<file path="src/rtl/zbuf_rmw_unit.sv">
`default_nettype none
// ============================================================================
// Module : zbuf_rmw_unit -- FIFO-buffered depth-tested pixel writer and frame clear
// Option : define ZBUF_STATS_EN to add the oWRITE_CNT / oDISCARD_CNT counters
// Rev    : 1.0
// ============================================================================
module zbuf_rmw_unit #(
  parameter int DEPTH_W    = 2,
  parameter int DATA_W     = 16,
  parameter int ADDR_W     = 18,
  parameter int H_RES      = 640,
  parameter int V_RES      = 400,
  parameter int FIFO_DEPTH = 4,
  parameter logic [DEPTH_W-1:0] CLEAR_DEPTH = '1
) (
  input  logic                       iCLK,
  input  logic                       reset,
  input  logic                       iPIX_VALID,
  output logic                       oPIX_READY,
  input  logic [9:0]                 iPIX_X,
  input  logic [9:0]                 iPIX_Y,
  input  logic [DEPTH_W-1:0]         iPIX_DEPTH,
  input  logic [DATA_W-DEPTH_W-1:0]  iPIX_COLOR,
  input  logic [1:0]                 iCMP_MODE,
  input  logic                       iCLEAR_REQ,
  output logic                       oCLEAR_BUSY,
  input  logic                       iVIDEO_ON,
  output logic [ADDR_W-1:0]          oMEM_ADDR,
  output logic                       oMEM_READ,
  output logic                       oMEM_WRITE,
  output logic [DATA_W-1:0]          oGPU_DATA,
  input  logic [DATA_W-1:0]          iGPU_DATA,
`ifdef ZBUF_STATS_EN
  output logic [15:0]                oWRITE_CNT,
  output logic [15:0]                oDISCARD_CNT,
`endif
  output logic                       oIDLE
);

  localparam int COLOR_W = DATA_W - DEPTH_W;
  localparam int ENT_W   = 20 + DATA_W;
  localparam int PTR_W   = $clog2(FIFO_DEPTH);
  localparam logic [PTR_W:0]    c_fifo_full = (PTR_W+1)'(FIFO_DEPTH);
  localparam logic [ADDR_W-1:0] c_h_res     = ADDR_W'(H_RES);
  localparam logic [ADDR_W-1:0] c_last_addr = ADDR_W'(H_RES * V_RES - 1);

  typedef enum logic [2:0] {
    S_IDLE  = 3'd0,
    S_READ  = 3'd1,
    S_CMP   = 3'd2,
    S_WRITE = 3'd3,
    S_CLEAR = 3'd4
  } state_t;

  state_t r_state, w_state_nxt;

  logic [ENT_W-1:0]   r_fifo [FIFO_DEPTH];
  logic [PTR_W-1:0]   r_wr_ptr, r_rd_ptr;
  logic [PTR_W:0]     r_count;
  logic               w_push, w_pop;
  logic [ENT_W-1:0]   w_head;
  logic [9:0]         w_head_x, w_head_y;
  logic [DEPTH_W-1:0] w_head_depth;
  logic [COLOR_W-1:0] w_head_color;
  logic               w_head_in_range;
  logic [ADDR_W-1:0]  w_head_addr;

  logic [ADDR_W-1:0]  r_addr, w_addr_nxt;
  logic               r_read, w_read_nxt;
  logic               r_write, w_write_nxt;
  logic [DATA_W-1:0]  r_wdata, w_wdata_nxt;
  logic               r_busy;
  logic [DEPTH_W-1:0] r_depth;
  logic [COLOR_W-1:0] r_color;
  logic [1:0]         r_mode;
  logic               w_latch, w_busy_clr, w_clear_entry, w_pass_evt, w_drop_evt;
  logic [DEPTH_W-1:0] w_stored_depth;
  logic               w_pass;

  // Pixel FIFO: ready looks only at the registered count, never at this cycle's pop
  assign oPIX_READY = (r_count != c_fifo_full);
  assign w_push     = iPIX_VALID && oPIX_READY;
  assign w_head     = r_fifo[r_rd_ptr];
  assign {w_head_x, w_head_y, w_head_depth, w_head_color} = w_head;
  assign w_head_in_range = (int'(w_head_x) < H_RES) && (int'(w_head_y) < V_RES);
  assign w_head_addr     = ADDR_W'(w_head_y) * c_h_res + ADDR_W'(w_head_x);

  always_ff @(posedge iCLK) begin
    if (w_push) r_fifo[r_wr_ptr] <= {iPIX_X, iPIX_Y, iPIX_DEPTH, iPIX_COLOR};
  end

  always_ff @(posedge iCLK or posedge reset) begin
    if (reset) begin
      r_wr_ptr <= '0;
      r_rd_ptr <= '0;
      r_count  <= '0;
    end else begin
      if (w_push) r_wr_ptr <= r_wr_ptr + 1'b1;
      if (w_pop)  r_rd_ptr <= r_rd_ptr + 1'b1;
      case ({w_push, w_pop})
        2'b10:   r_count <= r_count + 1'b1;
        2'b01:   r_count <= r_count - 1'b1;
        default: ;
      endcase
    end
  end

  assign w_stored_depth = iGPU_DATA[DATA_W-1 -: DEPTH_W];

  always_comb begin
    w_pass = 1'b0;
    case (r_mode)
      2'd0:    w_pass = (r_depth <  w_stored_depth);
      2'd1:    w_pass = (r_depth <= w_stored_depth);
      2'd2:    w_pass = 1'b1;
      default: w_pass = (r_depth >  w_stored_depth);
    endcase
  end

  always_ff @(posedge iCLK or posedge reset) begin
    if (reset) r_state <= S_IDLE;
    else       r_state <= w_state_nxt;
  end

  // Next-state plus next value of every registered memory output
  always_comb begin
    w_state_nxt   = r_state;
    w_addr_nxt    = r_addr;
    w_read_nxt    = 1'b0;
    w_write_nxt   = 1'b0;
    w_wdata_nxt   = r_wdata;
    w_pop         = 1'b0;
    w_latch       = 1'b0;
    w_busy_clr    = 1'b0;
    w_clear_entry = 1'b0;
    w_pass_evt    = 1'b0;
    w_drop_evt    = 1'b0;
    case (r_state)
      S_IDLE: begin
        if (!iVIDEO_ON) begin
          if (r_busy) begin
            w_state_nxt   = S_CLEAR;
            w_addr_nxt    = '0;
            w_write_nxt   = 1'b1;
            w_wdata_nxt   = {CLEAR_DEPTH, {COLOR_W{1'b0}}};
            w_clear_entry = 1'b1;
          end else if (r_count != '0) begin
            w_pop = 1'b1;
            if (w_head_in_range) begin
              w_latch     = 1'b1;
              w_state_nxt = S_READ;
              w_addr_nxt  = w_head_addr;
              w_read_nxt  = 1'b1;
            end else begin
              w_drop_evt = 1'b1;
            end
          end
        end
      end
      S_READ: w_state_nxt = S_CMP;
      S_CMP: begin
        if (w_pass) begin
          w_state_nxt = S_WRITE;
          w_write_nxt = 1'b1;
          w_wdata_nxt = {r_depth, r_color};
          w_pass_evt  = 1'b1;
        end else begin
          w_state_nxt = S_IDLE;
          w_drop_evt  = 1'b1;
        end
      end
      S_WRITE: w_state_nxt = S_IDLE;
      S_CLEAR: begin
        // While paused, r_addr holds the next address still to be written
        if (r_write) begin
          if (r_addr == c_last_addr) begin
            w_state_nxt = S_IDLE;
            w_busy_clr  = 1'b1;
          end else begin
            w_addr_nxt  = r_addr + 1'b1;
            w_write_nxt = !iVIDEO_ON;
          end
        end else begin
          w_write_nxt = !iVIDEO_ON;
        end
      end
      default: w_state_nxt = S_IDLE;
    endcase
  end

  always_ff @(posedge iCLK or posedge reset) begin
    if (reset) begin
      r_addr  <= '0;
      r_read  <= 1'b0;
      r_write <= 1'b0;
      r_wdata <= '0;
      r_busy  <= 1'b0;
      r_depth <= '0;
      r_color <= '0;
      r_mode  <= 2'd0;
    end else begin
      r_addr  <= w_addr_nxt;
      r_read  <= w_read_nxt;
      r_write <= w_write_nxt;
      r_wdata <= w_wdata_nxt;
      if (w_busy_clr)      r_busy <= 1'b0;
      else if (iCLEAR_REQ) r_busy <= 1'b1;
      if (w_latch) begin
        r_depth <= w_head_depth;
        r_color <= w_head_color;
        r_mode  <= iCMP_MODE;
      end
    end
  end

  assign oMEM_ADDR   = r_addr;
  assign oMEM_READ   = r_read;
  assign oMEM_WRITE  = r_write;
  assign oGPU_DATA   = r_wdata;
  assign oCLEAR_BUSY = r_busy;
  assign oIDLE       = (r_state == S_IDLE) && (r_count == '0) && !r_busy;

`ifdef ZBUF_STATS_EN
  logic [15:0] r_write_cnt, r_discard_cnt;
  logic        w_unused;

  always_ff @(posedge iCLK or posedge reset) begin
    if (reset) begin
      r_write_cnt   <= '0;
      r_discard_cnt <= '0;
    end else if (w_clear_entry) begin
      r_write_cnt   <= '0;
      r_discard_cnt <= '0;
    end else begin
      if (w_pass_evt && r_write_cnt != 16'hFFFF)   r_write_cnt   <= r_write_cnt + 1'b1;
      if (w_drop_evt && r_discard_cnt != 16'hFFFF) r_discard_cnt <= r_discard_cnt + 1'b1;
    end
  end

  assign oWRITE_CNT   = r_write_cnt;
  assign oDISCARD_CNT = r_discard_cnt;
  assign w_unused     = ^iGPU_DATA[COLOR_W-1:0];
`else
  logic w_unused;
  assign w_unused = ^{iGPU_DATA[COLOR_W-1:0], w_pass_evt, w_drop_evt, w_clear_entry};
`endif

endmodule
`default_nettype wire

</file>
<file path="config.mk">
export PLATFORM = asap7
export DESIGN_NAME = zbuf_rmw_unit
export DESIGN_NICKNAME = d
export VERILOG_FILES = /design/src/rtl/zbuf_rmw_unit.sv
export SDC_FILE = /design/constraint.sdc
export NUM_CORES = 1
export LEC_CHECK = 0
export BUFFER_PORTS_ARGS = -buffer_cell BUFx2_ASAP7_75t_R
export CORE_MARGIN = 1
export CORE_UTILIZATION = 50
export CORNER = BC
export CTS_BUF_LIST = BUFx16f_ASAP7_75t_R
export DETAILED_ROUTE_END_ITERATION = 12
export PLACE_DENSITY = 0.73
export REMOVE_ABC_BUFFERS = 1
export SLEW_MARGIN = 15
export SYNTH_ARGS = -nofsm -noshare
export SYNTH_HDL_FRONTEND = slang
export SYNTH_SLANG_ARGS = --single-unit
</file>
<file path="constraint.sdc">
# times in ps, capacitances in fF
create_clock -name iCLK -period 660 [get_ports iCLK]
set_clock_uncertainty 15 [all_clocks]
set_input_delay 66 -clock iCLK [delete_from_list [all_inputs] [get_ports iCLK]]
set_output_delay 66 -clock iCLK [all_outputs]
set_load 2 [all_outputs]
</file>
# --- Word level (Yosys, flattened, before mapping) ---
# Memory sizes are Yosys's and may differ from the RTL's.
# Cells that the tools add are included.
totals:
  register_bits: 65
  ram_bits: 144
  inputBits: 59
  out_inout_bits: 39
  word_cells: 102
  mem_count: 1
op_classes:
  n_addsub: 6
  n_mul: 1
  magnitude_cmp: 5
  n_eq_ne: 17
  n_mux: 43
  n_reduce_logical: 17
memory_table:
  columns: ["name", "words", "word_bits", "rd", "rd_clocked_by_memory_dff", "wr", "line_no", "rtl"]
  rows:
  - ["r_fifo", 4, 36, 1, 0, 1, "57", "logic [ENT_W-1:0] r_fifo [FIFO_DEPTH];"]
op_table:
  columns: ["operator", "count"]
  rows:
  - ["$mux W18", 6]
  - ["$mux W16", 3]
  - ["$pmux W18 S2", 1]
  - ["$pmux W16 S2", 1]
  - ["$mux W1", 21]
  - ["$add A18 B1 Y18 const B", 1]
  - ["$add A18 B10 Y18", 1]
  - ["$eq A18 B18 Y1 const B", 1]
  - ["$mux W3", 6]
  - ["$ne A2 B2 Y1 const B", 6]
  - ["$pmux W3 S4", 1]
  - ["$mul A10 B3 Y11 const B", 1]
  - ["$lt A10 B10 Y1 const B", 1]
  - ["$lt A10 B9 Y1 const B", 1]
  - ["$ne A3 B3 Y1 const B", 3]
  - ["$reduce_bool A2 Y1", 4]
  - ["$logic_not A3 Y1", 2]
  - ["$pmux W1 S3", 2]
  - ["$pmux W3 S2", 1]
  - ["$reduce_and A6 Y1", 1]
  - ["$reduce_and A5 Y1", 1]
  - ["$add A2 B1 Y2 const B", 2]
  - ["$eq A2 B1 Y1 const B", 2]
  - ["$eq A2 B2 Y1 const B", 2]
  - ["14 further kinds", 18]

# --- Logic depth before layout (Yosys ltp) ---
# Gate-level depths: netlist (run 1).
# An unclocked memory read counts as a cell.
depth:
  word_depth: 8
  mapped_depth: 18
  ltp_nobuf: 16

# --- Worst setup path before layout (run 1) ---
# OpenSTA, ideal clock, no wires.
synth_path:
  path_kind: "register to register"
  startpoint: "reg r_rd_ptr[0]"
  endpoint: "reg r_addr[17], in the netlist oMEM_ADDR[17]"
  setup_time_ps: 14.9
  arrival_time_ps: 401.8
  setup_slack_ps: 228.3
  path_stages_with_launch: 18
  path_buffers: 1
  synth_period_minus_slack_ps: 431.7
  path_cell_list: "DFFASRHQNx1 BUFx4f AND2x2 AO211x2 NAND2x1 XNOR2x2 OR2x2 FAx1 NAND2x1 OR3x1 OAI21x1 OA33x2 OR2x2 XOR2x2 AND3x1 OA211x2 XOR2x1 AO221x1"
synth_via:
  elab_chain_cells: 8
synth_rtl:
  columns: ["element", "line_no", "rtl"]
  rows:
  - ["from (decl)", "58", "logic [PTR_W-1:0] r_wr_ptr, r_rd_ptr;"]
  - ["from (signal assigned)", "99", "if (w_pop) r_rd_ptr <= r_rd_ptr + 1'b1;"]
  - ["$mem_v2 Z4 W36 (*)", null, null]
  - ["$mul A10 B3 Y11", "86", "assign w_head_addr = ADDR_W'(w_head_y) * c_h_res + ADDR_W'(w_head_x);"]
  - ["$add A18 B10 Y18", "86", null]
  - ["$mux W18", "149", "if (w_head_in_range) begin"]
  - ["$mux W18", "147", "end else if (r_count != '0) begin"]
  - ["$mux W18", "141", "if (r_busy) begin"]
  - ["$mux W18", "140", "if (!iVIDEO_ON) begin"]
  - ["$pmux W18 S2", "138", "case (r_state)"]
  - ["to (signal assigned)", "202", "r_addr <= w_addr_nxt;"]
  - ["to (decl)", "68", "logic [ADDR_W-1:0] r_addr, w_addr_nxt;"]
# Every way passes the cells marked *; elsewhere a longest branch is shown, timed or not. The select of a mux whose other input is x is not followed.
# A chain may end at the register's enable or synchronous reset.

# --- Final worst setup path (run 1) ---
# Ends and elaborated chain as after synthesis.

==> flow_metrics.tcl, run 1 <==
set metrics [dict create \
    numCtsBuffers 13 \
    m3_length_mm 1.37 \
    dominantRegCellSynth "DFFHQNx1" \
    io_buffer_count 83 \
    multi_input_comb_area_um2 78.3 \
    areaGrowthSynthToFinish_pct 7.81 \
    wire_per_inst_um 2.09 \
    drv_slew 0 \
    hold_slack_ps 7.96 \
    viasPerCell 7.36 \
    drt-total-wl_mm 2.92 \
    cts_root_buffer "BUFx16f" \
    gp_congestion 0.553 \
    ctsHoldBuffers 0 \
    postRouteAntennaNets 0 \
    dieArea_um2 385 \
    io_pins 98 \
    clock_latency_ps 55 \
    outcome "finished clean" \
    dp_hpwl_mm 1.89 \
    clock-sinks 209 \
    ys_async_sr_fraction_pct 31.1 \
    clock_path_buffers 3 \
    avgSynthCellArea_um2 0.134 \
    final-setup-viol-count 0 \
    cts_setup_buffers 0 \
    ys_ff_latch 209 \
    num-fill-cells 1612 \
    critical_path_class "reg2reg" \
    leakage_uw 0.0984 \
    tightest_slew_ps 232 \
    ys_types 46 \
    core-area_um2 303 \
    fin_crit_ps 506 \
    critPathArrivalTime_ps 528 \
    grt_usage_pct 9.04 \
    synth_commonest_cells "213 x AO21x1, 169 x NOR2x1, 144 x DFFHQNx1" \
    drv_cap 0 \
    rsz0062_at_grt "false" \
    hp-class "in2reg" \
    fmax_mhz 1980 \
    die_h_um 19.6 \
    synth_area_leaders "DFFHQNx1 27%, DFFASRHQNx1 16%, AO21x1 12%, NOR2x1 9.5%, OA211x2 3.5%" \
    critPathCaptureType "register" \
    clk_pin_slew_ps 14 \
    yosysWarnings 1 \
    max_slew_margin_pct 27.5 \
    worstPathRequired_ps 682 \
    std_cell_rows 64 \
    route.detailed.drc 0 \
    ys_seq_area_share_pct 42.9 \
    grt_max_degree 66 \
    diodes 0 \
    critPathLaunchType "register" \
    wl_m2_mm 1.21 \
    htreeDepth 1 \
    hold_viol_final 0 \
    post_cts_resized 0 \
    fin_crit_sh_pct 76.7 \
    crit_path_max_fanout 41 \
    dieWidth_um 19.6 \
    final_util_pct 55.2 \
    grt_first_pass_wirelength_mm 4.60 \
    start_util_pct 51.2 \
    tritoncts "done" \
    synthDominantCellAreaShare_pct 27.1 \
    yosysMostFrequentCell "AO21x1" \
    drive_above_1_share_pct 26.2 \
    wl_m4_um 255 \
    regArea_um2 66.6 \
    drt_iter0_markers 274 \
    firstDrtPassIters 3 \
    via_count 10260 \
    gr-total-overflow 0 \
    first_global_vias 9117 \
    netlist_instances 1162 \
    nNetsFinal 1321 \
    yosys.area.top_type "DFFHQNx1" \
    syn_area_um2 155 \
    p_per_area_nw_per_um2 15100 \
    ir_drop_v 0.00411 \
]
-- layout make-up --
class | instances | area share [%]
Clock buffer | 13 | 2.49
Clock inverter | 9 | 0.427
Inverter | 92 | 2.43
Multi-Input combinational cell | 786 | 46.8
Sequential cell | 209 | 39.8
Tap cell | 128 | 2.23
Tie cell | 65 | 1.70
Timing Repair Buffer | 92 | 4.09
-- sequential cells by signal (all words and copies together), names as in the netlist, 2 cells and up --
signal / count
r_depth: 2
r_count: 3
r_fifo: 144
r_color: 14
r_state: 3
r_mode: 2
oMEM_ADDR: 18
r_wr_ptr: 2
r_rd_ptr: 2
oGPU_DATA: 16
-- cell families (layout without fill, tap and decap cells) --
| kind of cell | Yosys count | after routing | share of synthesized area, % |
|---|---|---|---|
| xor gates and xnor gates | 35 | 35 | 3.65 |
| buffers and inverters | 166 | 206 | 6.62 |
| DFF | 209 | 209 | 42.9 |
| and+or+nand+nor | 360 | 360 | 20.6 |
| AOI/OAI and AO/OA | 383 | 383 | 25.4 |
| other | 1 | 65 | 0.0282 |
| adders and majority gates | 8 | 8 | 0.818 |
-- critical path: stages (launching register included) --
cell and delay, ps:
DFFASRHQNx1 67, BUFx3 48, NAND2x2 25, OA211x2 25, OR2x2 27, XNOR2x2 35
FAx1 33, NAND2x1 15, OR3x1 25, OAI21x1 6, OA33x2 21, OR2x2 19
XOR2x2 28, AND3x1 22, OA211x2 23, XOR2x1 15, AO221x1 22
-- layer usage --
metal	share of wire (%)	global-route usage [%]
M7	0	0
M6	0	0
M5	2.8	2.01
M4	8.7	1.87
M3	47	17.7
M2	41	22.6
-- report_power, final --
| group | switching, uW | total [uW] | internal, uW |
|---|---|---|---|
| clock network | 180 | 368 | 188 |
| registers | 143 | 920 | 778 |
| logic | 570 | 1230 | 663 |
| total | 893 | 2520 | 1630 |
-- path summary, 6_finish.rpt --
path                                           startpoint                   endpoint  slack (ps)  cells past startpoint
worst max-delay path              r_rd_ptr[0]$_DFFE_PP0P_  oMEM_ADDR[17]$_DFFE_PP0P_         154                     16
worst min-delay path                            iVIDEO_ON       oMEM_WRITE$_DFF_PP0_           8                      2
worst max register to register    r_rd_ptr[0]$_DFFE_PP0P_  oMEM_ADDR[17]$_DFFE_PP0P_         154                     16
worst min register to register  oGPU_DATA[13]$_DFFE_PP0P_  oGPU_DATA[13]$_DFFE_PP0P_          23                      1
max in group asynchronous                           reset     r_color[4]$_DFFE_PP0P_         533                      2
min in group asynchronous                           reset     r_state[1]$_DFFE_PP0P_          47                      2
-- placed cells by master (no fill, tap or decap), types with 12 or more instances in the layout --
cell type	count
OAI21x1	30
AO32x1	15
NOR2x1	169
NAND2x1	40
BUFx2	83
XNOR2x2	27
BUFx16f	13
OA211x2	47
OA21x2	20
DFFASRHQNx1	65
OR3x1	29
AO21x1	213
AND2x2	49
DFFHQNx1	144
AND3x1	12
TIEHIx1	65
AOI21x1	22
INVx1	90
OR2x2	41
-- through the flow --
| stage | total power (uW) | TNS, ps | setup slack [ps] | instances | instance area (um^2) |
|---|---|---|---|---|---|
| detailed placement | 2160 | 0 | 164 | 1372 | 162 |
| finish | 2520 | 0 | 154 | 1394 | 167 |
| CTS | 2520 | 0 | 160 | 1394 | 167 |
| floorplan | 2070 | -323 | -71.9 | 1152 | 152 |
| global route | 2600 | 0 | 139 | 1394 | 167 |
| global placement | 2150 | 0 | 167 | 1372 | 162 |
No activity file was read; power rests on OpenSTA's default activity.
==> run 2, diff against run 1 <==
--- a/config.mk
+++ b/config.mk
@@ -11,7 +11,7 @@
 export CORNER = BC
 export CTS_BUF_LIST = BUFx16f_ASAP7_75t_R
 export DETAILED_ROUTE_END_ITERATION = 12
-export PLACE_DENSITY = 0.73
+export PLACE_DENSITY = 0.76
 export REMOVE_ABC_BUFFERS = 1
 export SLEW_MARGIN = 15
 export SYNTH_ARGS = -nofsm -noshare
==> constraint.sdc (replaced) <==
# times in ps, capacitances in fF
create_clock -name iCLK -period 420 [get_ports iCLK]
set_clock_uncertainty 15 [all_clocks]
set_input_delay 42 -clock iCLK [delete_from_list [all_inputs] [get_ports iCLK]]
set_output_delay 42 -clock iCLK [all_outputs]
set_load 2 [all_outputs]
==> run 2 against run 1 <==
Effect of this change:
- the flow now finishes with violations (negative hold slack)
- sequential power grew 58%
- routed wire length shrank 1.9%
- count of clock-buffer cells in the layout is the same
- largest power group unchanged
- worst setup slack lost 150 ps
- largest cell class unchanged
- flip-flop and latch count is the same
- final cell count grew 6.3%
- combinational power grew 64%
- critical endpoint unchanged
- first-iteration DRC count grew 27%
==> flow_metrics.tcl, run 2 (synthesized netlist as in run 1, its figures left out) <==
set metrics [dict create \
    final_common_cell "AO21x1" \
    final-setup-viol-count 0 \
    clk_pin_slew_ps 21 \
    cp.depth 14 \
    tightest_slew_ps 221 \
    cp_cell_sequence "BUFx3, OR2x2, OAI21x1, AO21x1, NAND2x1, FAx1, NAND2x1, OA22x2, AOI211x1, AND3x1, AND3x1, OA211x2, XOR2x1, AO221x1" \
    std_cell_rows 64 \
    hp-class "in2reg" \
    drv_slew 0 \
    fin_crit_ps 416 \
    clock_path_buffers 3 \
    nNetsFinal 1409 \
    grt_max_degree 66 \
    cp_top_family "compound AO/OA/AOI/OAI gates" \
    dieArea_um2 385 \
    crit_start "r_rd_ptr[0]$_DFFE_PP0P_" \
    outcome "finished with violations" \
    fin_cells 1482 \
    gr-total-overflow 0 \
    critPathBufInv 1 \
    dieWidth_um 19.6 \
    gp_congestion 0.554 \
    cts_root_buffer "BUFx16f" \
    critical_path_class "reg2reg" \
    wl_m4_um 237 \
    start_util_pct 51.2 \
    min-delay-start "iPIX_COLOR[6]" \
    place_inst 1390 \
    power.share.switching_pct 35.1 \
    io_buffer_count 83 \
    critPathArrivalTime_ps 449 \
    m3_length_mm 1.36 \
    dp_hpwl_mm 1.89 \
    grt_first_pass_wirelength_mm 4.56 \
    diodes 0 \
    p_per_area_nw_per_um2 23200 \
    largest_register_ffs 144 \
    final_cell_mix "213 x AO21x1, 169 x NOR2x1, 148 x BUFx2, 144 x DFFHQNx1, 90 x INVx1" \
    route.detailed.drc 0 \
    areaGrowthSynthToFinish_pct 12.6 \
    ir_drop_v 0.00650 \
    io_pins 98 \
    grt_usage_pct 8.84 \
    violations "negative hold slack" \
    ff2ff_path_depth 14 \
    clock-sinks 209 \
    power.internal_uw 2630 \
    slowest_stage "DFFASRHQNx1" \
    max_slew_margin_pct 31.0 \
    leakage_uw 0.104 \
    p_sw_uw 1420 \
    worstPathRequired_ps 453 \
    slowest_delay_ps 52 \
    r2r_setup_slack_ps 4 \
    rsz0062_at_grt "true" \
    firstDrtPassIters 4 \
    via_count 10613 \
    r2r_end "oMEM_ADDR[17]$_DFFE_PP0P_" \
    die_h_um 19.6 \
    power.total_uw 4050 \
    fin_crit_sh_pct 99.1 \
    core-area_um2 303 \
    critPathLaunchType "register" \
    first_global_vias 9476 \
    crit_path_max_fanout 53 \
    regMostFlops "r_fifo" \
    seqPwrFrac_pct 35.7 \
    crit_end "oMEM_ADDR[17]$_DFFE_PP0P_" \
    wl_m2_mm 1.19 \
    p_comb_share_pct 50.0 \
    wire_per_inst_um 1.93 \
    r2r_start "r_rd_ptr[0]$_DFFE_PP0P_" \
    drv_cap 0 \
    clock_latency_ps 55 \
    clock_power_share_pct 14.3 \
    drt-total-wl_mm 2.86 \
    drt_iter0_markers 349 \
    tritoncts "done" \
    postRouteAntennaNets 0 \
    hold_slack_ps -1.22 \
    numCtsBuffers 13 \
    htreeDepth 1 \
    fmax_mhz 2400 \
    drive_above_1_share_pct 31.2 \
    num-fill-cells 1558 \
    critPathCaptureType "register" \
    hold_viol_final 3 \
    viasPerCell 7.16 \
]
[run 2: routing by layer]
| layer | global-route usage (%) | share of wire (%) | vias to the layer above |
|---|---|---|---|
| M7 | 0 | 0 | - |
| M6 | 0 | 0 | 0 |
| M5 | 2.00 | 2.7 | 0 |
| M4 | 1.46 | 8.3 | 64 |
| M3 | 17.5 | 47 | 532 |
| M2 | 22.1 | 41 | 5819 |
| M1 | - | - | 4198 |
[run 2: through the flow]
step           setup WS [ps]  utilization, %  cell area [um^2]  setup TNS (ps)
6_report                3.77            57.6               175               0
5_1_grt                -4.45            57.6               175           -6.91
4_1_cts                 1.01            57.2               173               0
3_5_place_dp           -3.10            54.2               164           -3.10
3_3_place_gp          -0.560            54.2               164          -0.560
2_1_floorplan           -312               -               152           -9149
[run 2: layout make-up]
cell class / count / area [um^2] / share of cell area (%)
Tap cell: 128 / 3.73 / 2.14
Timing Repair Buffer: 180 / 13.9 / 7.94
Clock inverter: 9 / 0.977 / 0.559
Sequential cell: 209 / 66.6 / 38.1
Inverter: 92 / 4.11 / 2.35
Clock buffer: 13 / 4.17 / 2.39
Multi-Input combinational cell: 786 / 78.4 / 44.9
Tie cell: 65 / 2.84 / 1.63
[run 2: worst min-delay path by stage]
stage / endpoint / slack, ps / cells after the start
floorplan: oGPU_DATA[0]$_DFFE_PP0P_ / 22 / 1
global placement: oGPU_DATA[12]$_DFFE_PP0P_ / 23 / 1
detailed placement: oGPU_DATA[10]$_DFFE_PP0P_ / 23 / 1
CTS: r_fifo[1][3]$_DFFE_PP_ / 0.3 / 3
global route: r_fifo[0][6]$_DFFE_PP_ / 0.08 / 3
finish: r_fifo[2][6]$_DFFE_PP_ / -1 / 3
[run 2: timing repair]
| item | in CTS | in global routing |
|---|---|---|
| resized for setup | 1 | 6 |
| pin swaps | 0 | 9 |
| setup endpoints to repair | 2 | 4 |
| hold buffers | 54 | 11 |
| hold endpoints to repair | 148 | 24 |
| cloned | 0 | 2 |
| setup buffers | 0 | 3 |
[run 2: power groups by stage]
stage / Clock, uW / Combinational [uW] / Sequential [uW]
detailed placement: 0 / 1980 / 1470
global route: 604 / 2110 / 1460
finish: 579 / 2020 / 1450
floorplan: 0 / 1780 / 1480
CTS: 583 / 2000 / 1450
global placement: 0 / 1960 / 1470
[run 2: worst register-to-register path, delay by kind of cell, from the launching register on]
family	cells	stage delay [ps]
and+or+nand+nor	5	134
AOI/OAI and AO/OA	6	123
DFF	1	52
buffers and inverters	1	46
adders and majority gates	1	25
xor gates and xnor gates	1	18
==> run 3, diff against run 2 <==
--- a/config.mk
+++ b/config.mk
@@ -7,11 +7,11 @@
 export LEC_CHECK = 0
 export BUFFER_PORTS_ARGS = -buffer_cell BUFx2_ASAP7_75t_R
 export CORE_MARGIN = 1
-export CORE_UTILIZATION = 50
+export CORE_UTILIZATION = 55
 export CORNER = BC
 export CTS_BUF_LIST = BUFx16f_ASAP7_75t_R
 export DETAILED_ROUTE_END_ITERATION = 12
-export PLACE_DENSITY = 0.76
+export PLACE_DENSITY = 0.82
 export REMOVE_ABC_BUFFERS = 1
 export SLEW_MARGIN = 15
 export SYNTH_ARGS = -nofsm -noshare
==> run 3 against run 2 <==
Effect of this change:
- clock power shrank 2%
- critical endpoint unchanged
- largest power group unchanged
- maximum frequency down 0.76%
- first-iteration DRC count fell by 30%
- the run now ends clean
==> flow_metrics.tcl, run 3 (synthesized netlist as in run 1, its figures left out) <==
set metrics [dict create \
    regArea_um2 66.6 \
    drv_cap 0 \
    m3_length_mm 1.44 \
    cts_root_buffer "BUFx16f" \
    fin_crit_ps 419 \
    gp_congestion 0.578 \
    start_util_pct 56.3 \
    critical_path_class "reg2reg" \
    diodes 0 \
    drive_above_1_share_pct 30.5 \
    ff2ff_path_depth 17 \
    cp_cell_sequence "BUFx10, AND2x4, AO211x2, NAND2x1, XNOR2x2, OR2x2, FAx1, NAND2x1, OR3x1, OAI21x1, OA33x2, OR2x2, XOR2x2, AND3x1, OA211x2, XOR2x1, AO221x1" \
    critPathArrivalTime_ps 441 \
    via_count 10553 \
    drv_slew 0 \
    crit_path_max_fanout 17 \
    fmax_mhz 2380 \
    fin_crit_sh_pct 99.9 \
    final-setup-viol-count 0 \
    wire_per_inst_um 1.99 \
    rsz0062_at_grt "true" \
    p_per_area_nw_per_um2 23400 \
    gr-total-overflow 0 \
    nNetsFinal 1402 \
    cp.depth 17 \
    tightest_slew_ps 222 \
    areaGrowthSynthToFinish_pct 12.5 \
    slowest_delay_ps 46 \
    fin_area_um2 174 \
    ir_drop_v 0.00667 \
    dp_hpwl_mm 1.98 \
    std_cell_rows 61 \
    clock_path_buffers 3 \
    drt-total-wl_mm 2.92 \
    hp-class "in2reg" \
    fin_tns_setup_ps 0 \
    hold_slack_ps 0.675 \
    drt_iter0_markers 244 \
    die_h_um 18.8 \
    grt_max_degree 66 \
    clock_latency_ps 53 \
    grt_usage_pct 10.0 \
    dieWidth_um 18.8 \
    clk_pin_slew_ps 19 \
    hold_viol_final 0 \
    critPathLaunchType "register" \
    multi_input_comb_area_um2 78.6 \
    io_buffer_count 83 \
    io_pins 98 \
    route.detailed.drc 0 \
    leakage_uw 0.104 \
    core-area_um2 276 \
    htreeDepth 1 \
    critPathCaptureType "register" \
    slowest_stage "DFFASRHQNx1" \
    viasPerCell 7.19 \
    tritoncts "done" \
    cp_top_family "simple AND/OR/NAND/NOR gates" \
    firstDrtPassIters 4 \
    max_slew_margin_pct 30.6 \
    worstPathRequired_ps 442 \
    top_layer "M5" \
    dieArea_um2 353 \
    critPathBufInv 1 \
    final_cell_mix "213 x AO21x1, 169 x NOR2x1, 144 x DFFHQNx1, 127 x BUFx2, 93 x INVx1" \
    wl_m4_um 275 \
    num-fill-cells 1414 \
    outcome "finished clean" \
    wl_m2_mm 1.13 \
    clock-sinks 209 \
    placed_area_um2 165 \
    first_global_vias 9615 \
    postRouteAntennaNets 0 \
    final_common_cell "AO21x1" \
    grt_first_pass_wirelength_mm 4.68 \
    regMostFlops "r_fifo" \
    hold_depth 3 \
    largest_register_ffs 144 \
    numCtsBuffers 13 \
]
## run 3: final cells by class
type	instances	share of cell area [%]
clock buffers	13	2.39
clock inverters	8	0.426
inverters	92	2.36
multi-input cells	786	45.0
flip-flops and latches	209	38.2
well taps	122	2.04
tie cells	65	1.63
repair buffers	173	7.92
## run 3: report_power, final
| part | internal (uW) | switching [uW] |
|---|---|---|
| combinational | 1140 | 926 |
| sequential | 1220 | 230 |
| clock | 293 | 275 |
| total | 2650 | 1430 |
## run 3: worst paths after layout
kind,startpoint,to,slack (ps)
worst max-delay path,r_rd_ptr[0]$_DFFE_PP0P_,oMEM_ADDR[17]$_DFFE_PP0P_,0.6
worst max register to register,r_rd_ptr[0]$_DFFE_PP0P_,oMEM_ADDR[17]$_DFFE_PP0P_,0.6
worst min-delay path,iPIX_COLOR[6],r_fifo[3][6]$_DFFE_PP_,0.7
worst min register to register,oGPU_DATA[5]$_DFFE_PP0P_,oGPU_DATA[5]$_DFFE_PP0P_,23
min in group asynchronous,reset,r_color[8]$_DFFE_PP0P_,27
max in group asynchronous,reset,r_color[1]$_DFFE_PP0P_,319
## run 3: timing repair
item                       CTS  global route
setup endpoints to repair    3             5
hold endpoints to repair   147             1
gates cloned                 0             1
setup buffers                0             4
pin swaps                    0             4
hold buffers                43             1
gates resized for setup      1            10
## run 3: worst min-delay path, cell delays in order
cell and delay, ps:
BUFx2 10, BUFx2 14, AO21x1 15
## run 3: stage by stage
step | total power [uW] | util (%) | setup slack (ps) | instances
finish | 4080 | 63.3 | 0.574 | 1468
global route | 4200 | 63.3 | -9.94 | 1468
CTS | 4060 | 62.9 | 1.70 | 1462
detailed placement | 3490 | 60.0 | -2.84 | 1398
global placement | 3470 | 60.0 | 1.87 | 1398
floorplan | 3260 | - | -312 | 1152
## run 3: layer usage
| layer | vias to the layer above | track usage [%] |
|---|---|---|
| M1 | 4181 | - |
| M2 | 5757 | 24.7 |
| M3 | 551 | 20.4 |
| M4 | 64 | 1.75 |
| M5 | 0 | 2.05 |
| M6 | 0 | 0 |
| M7 | - | 0 |
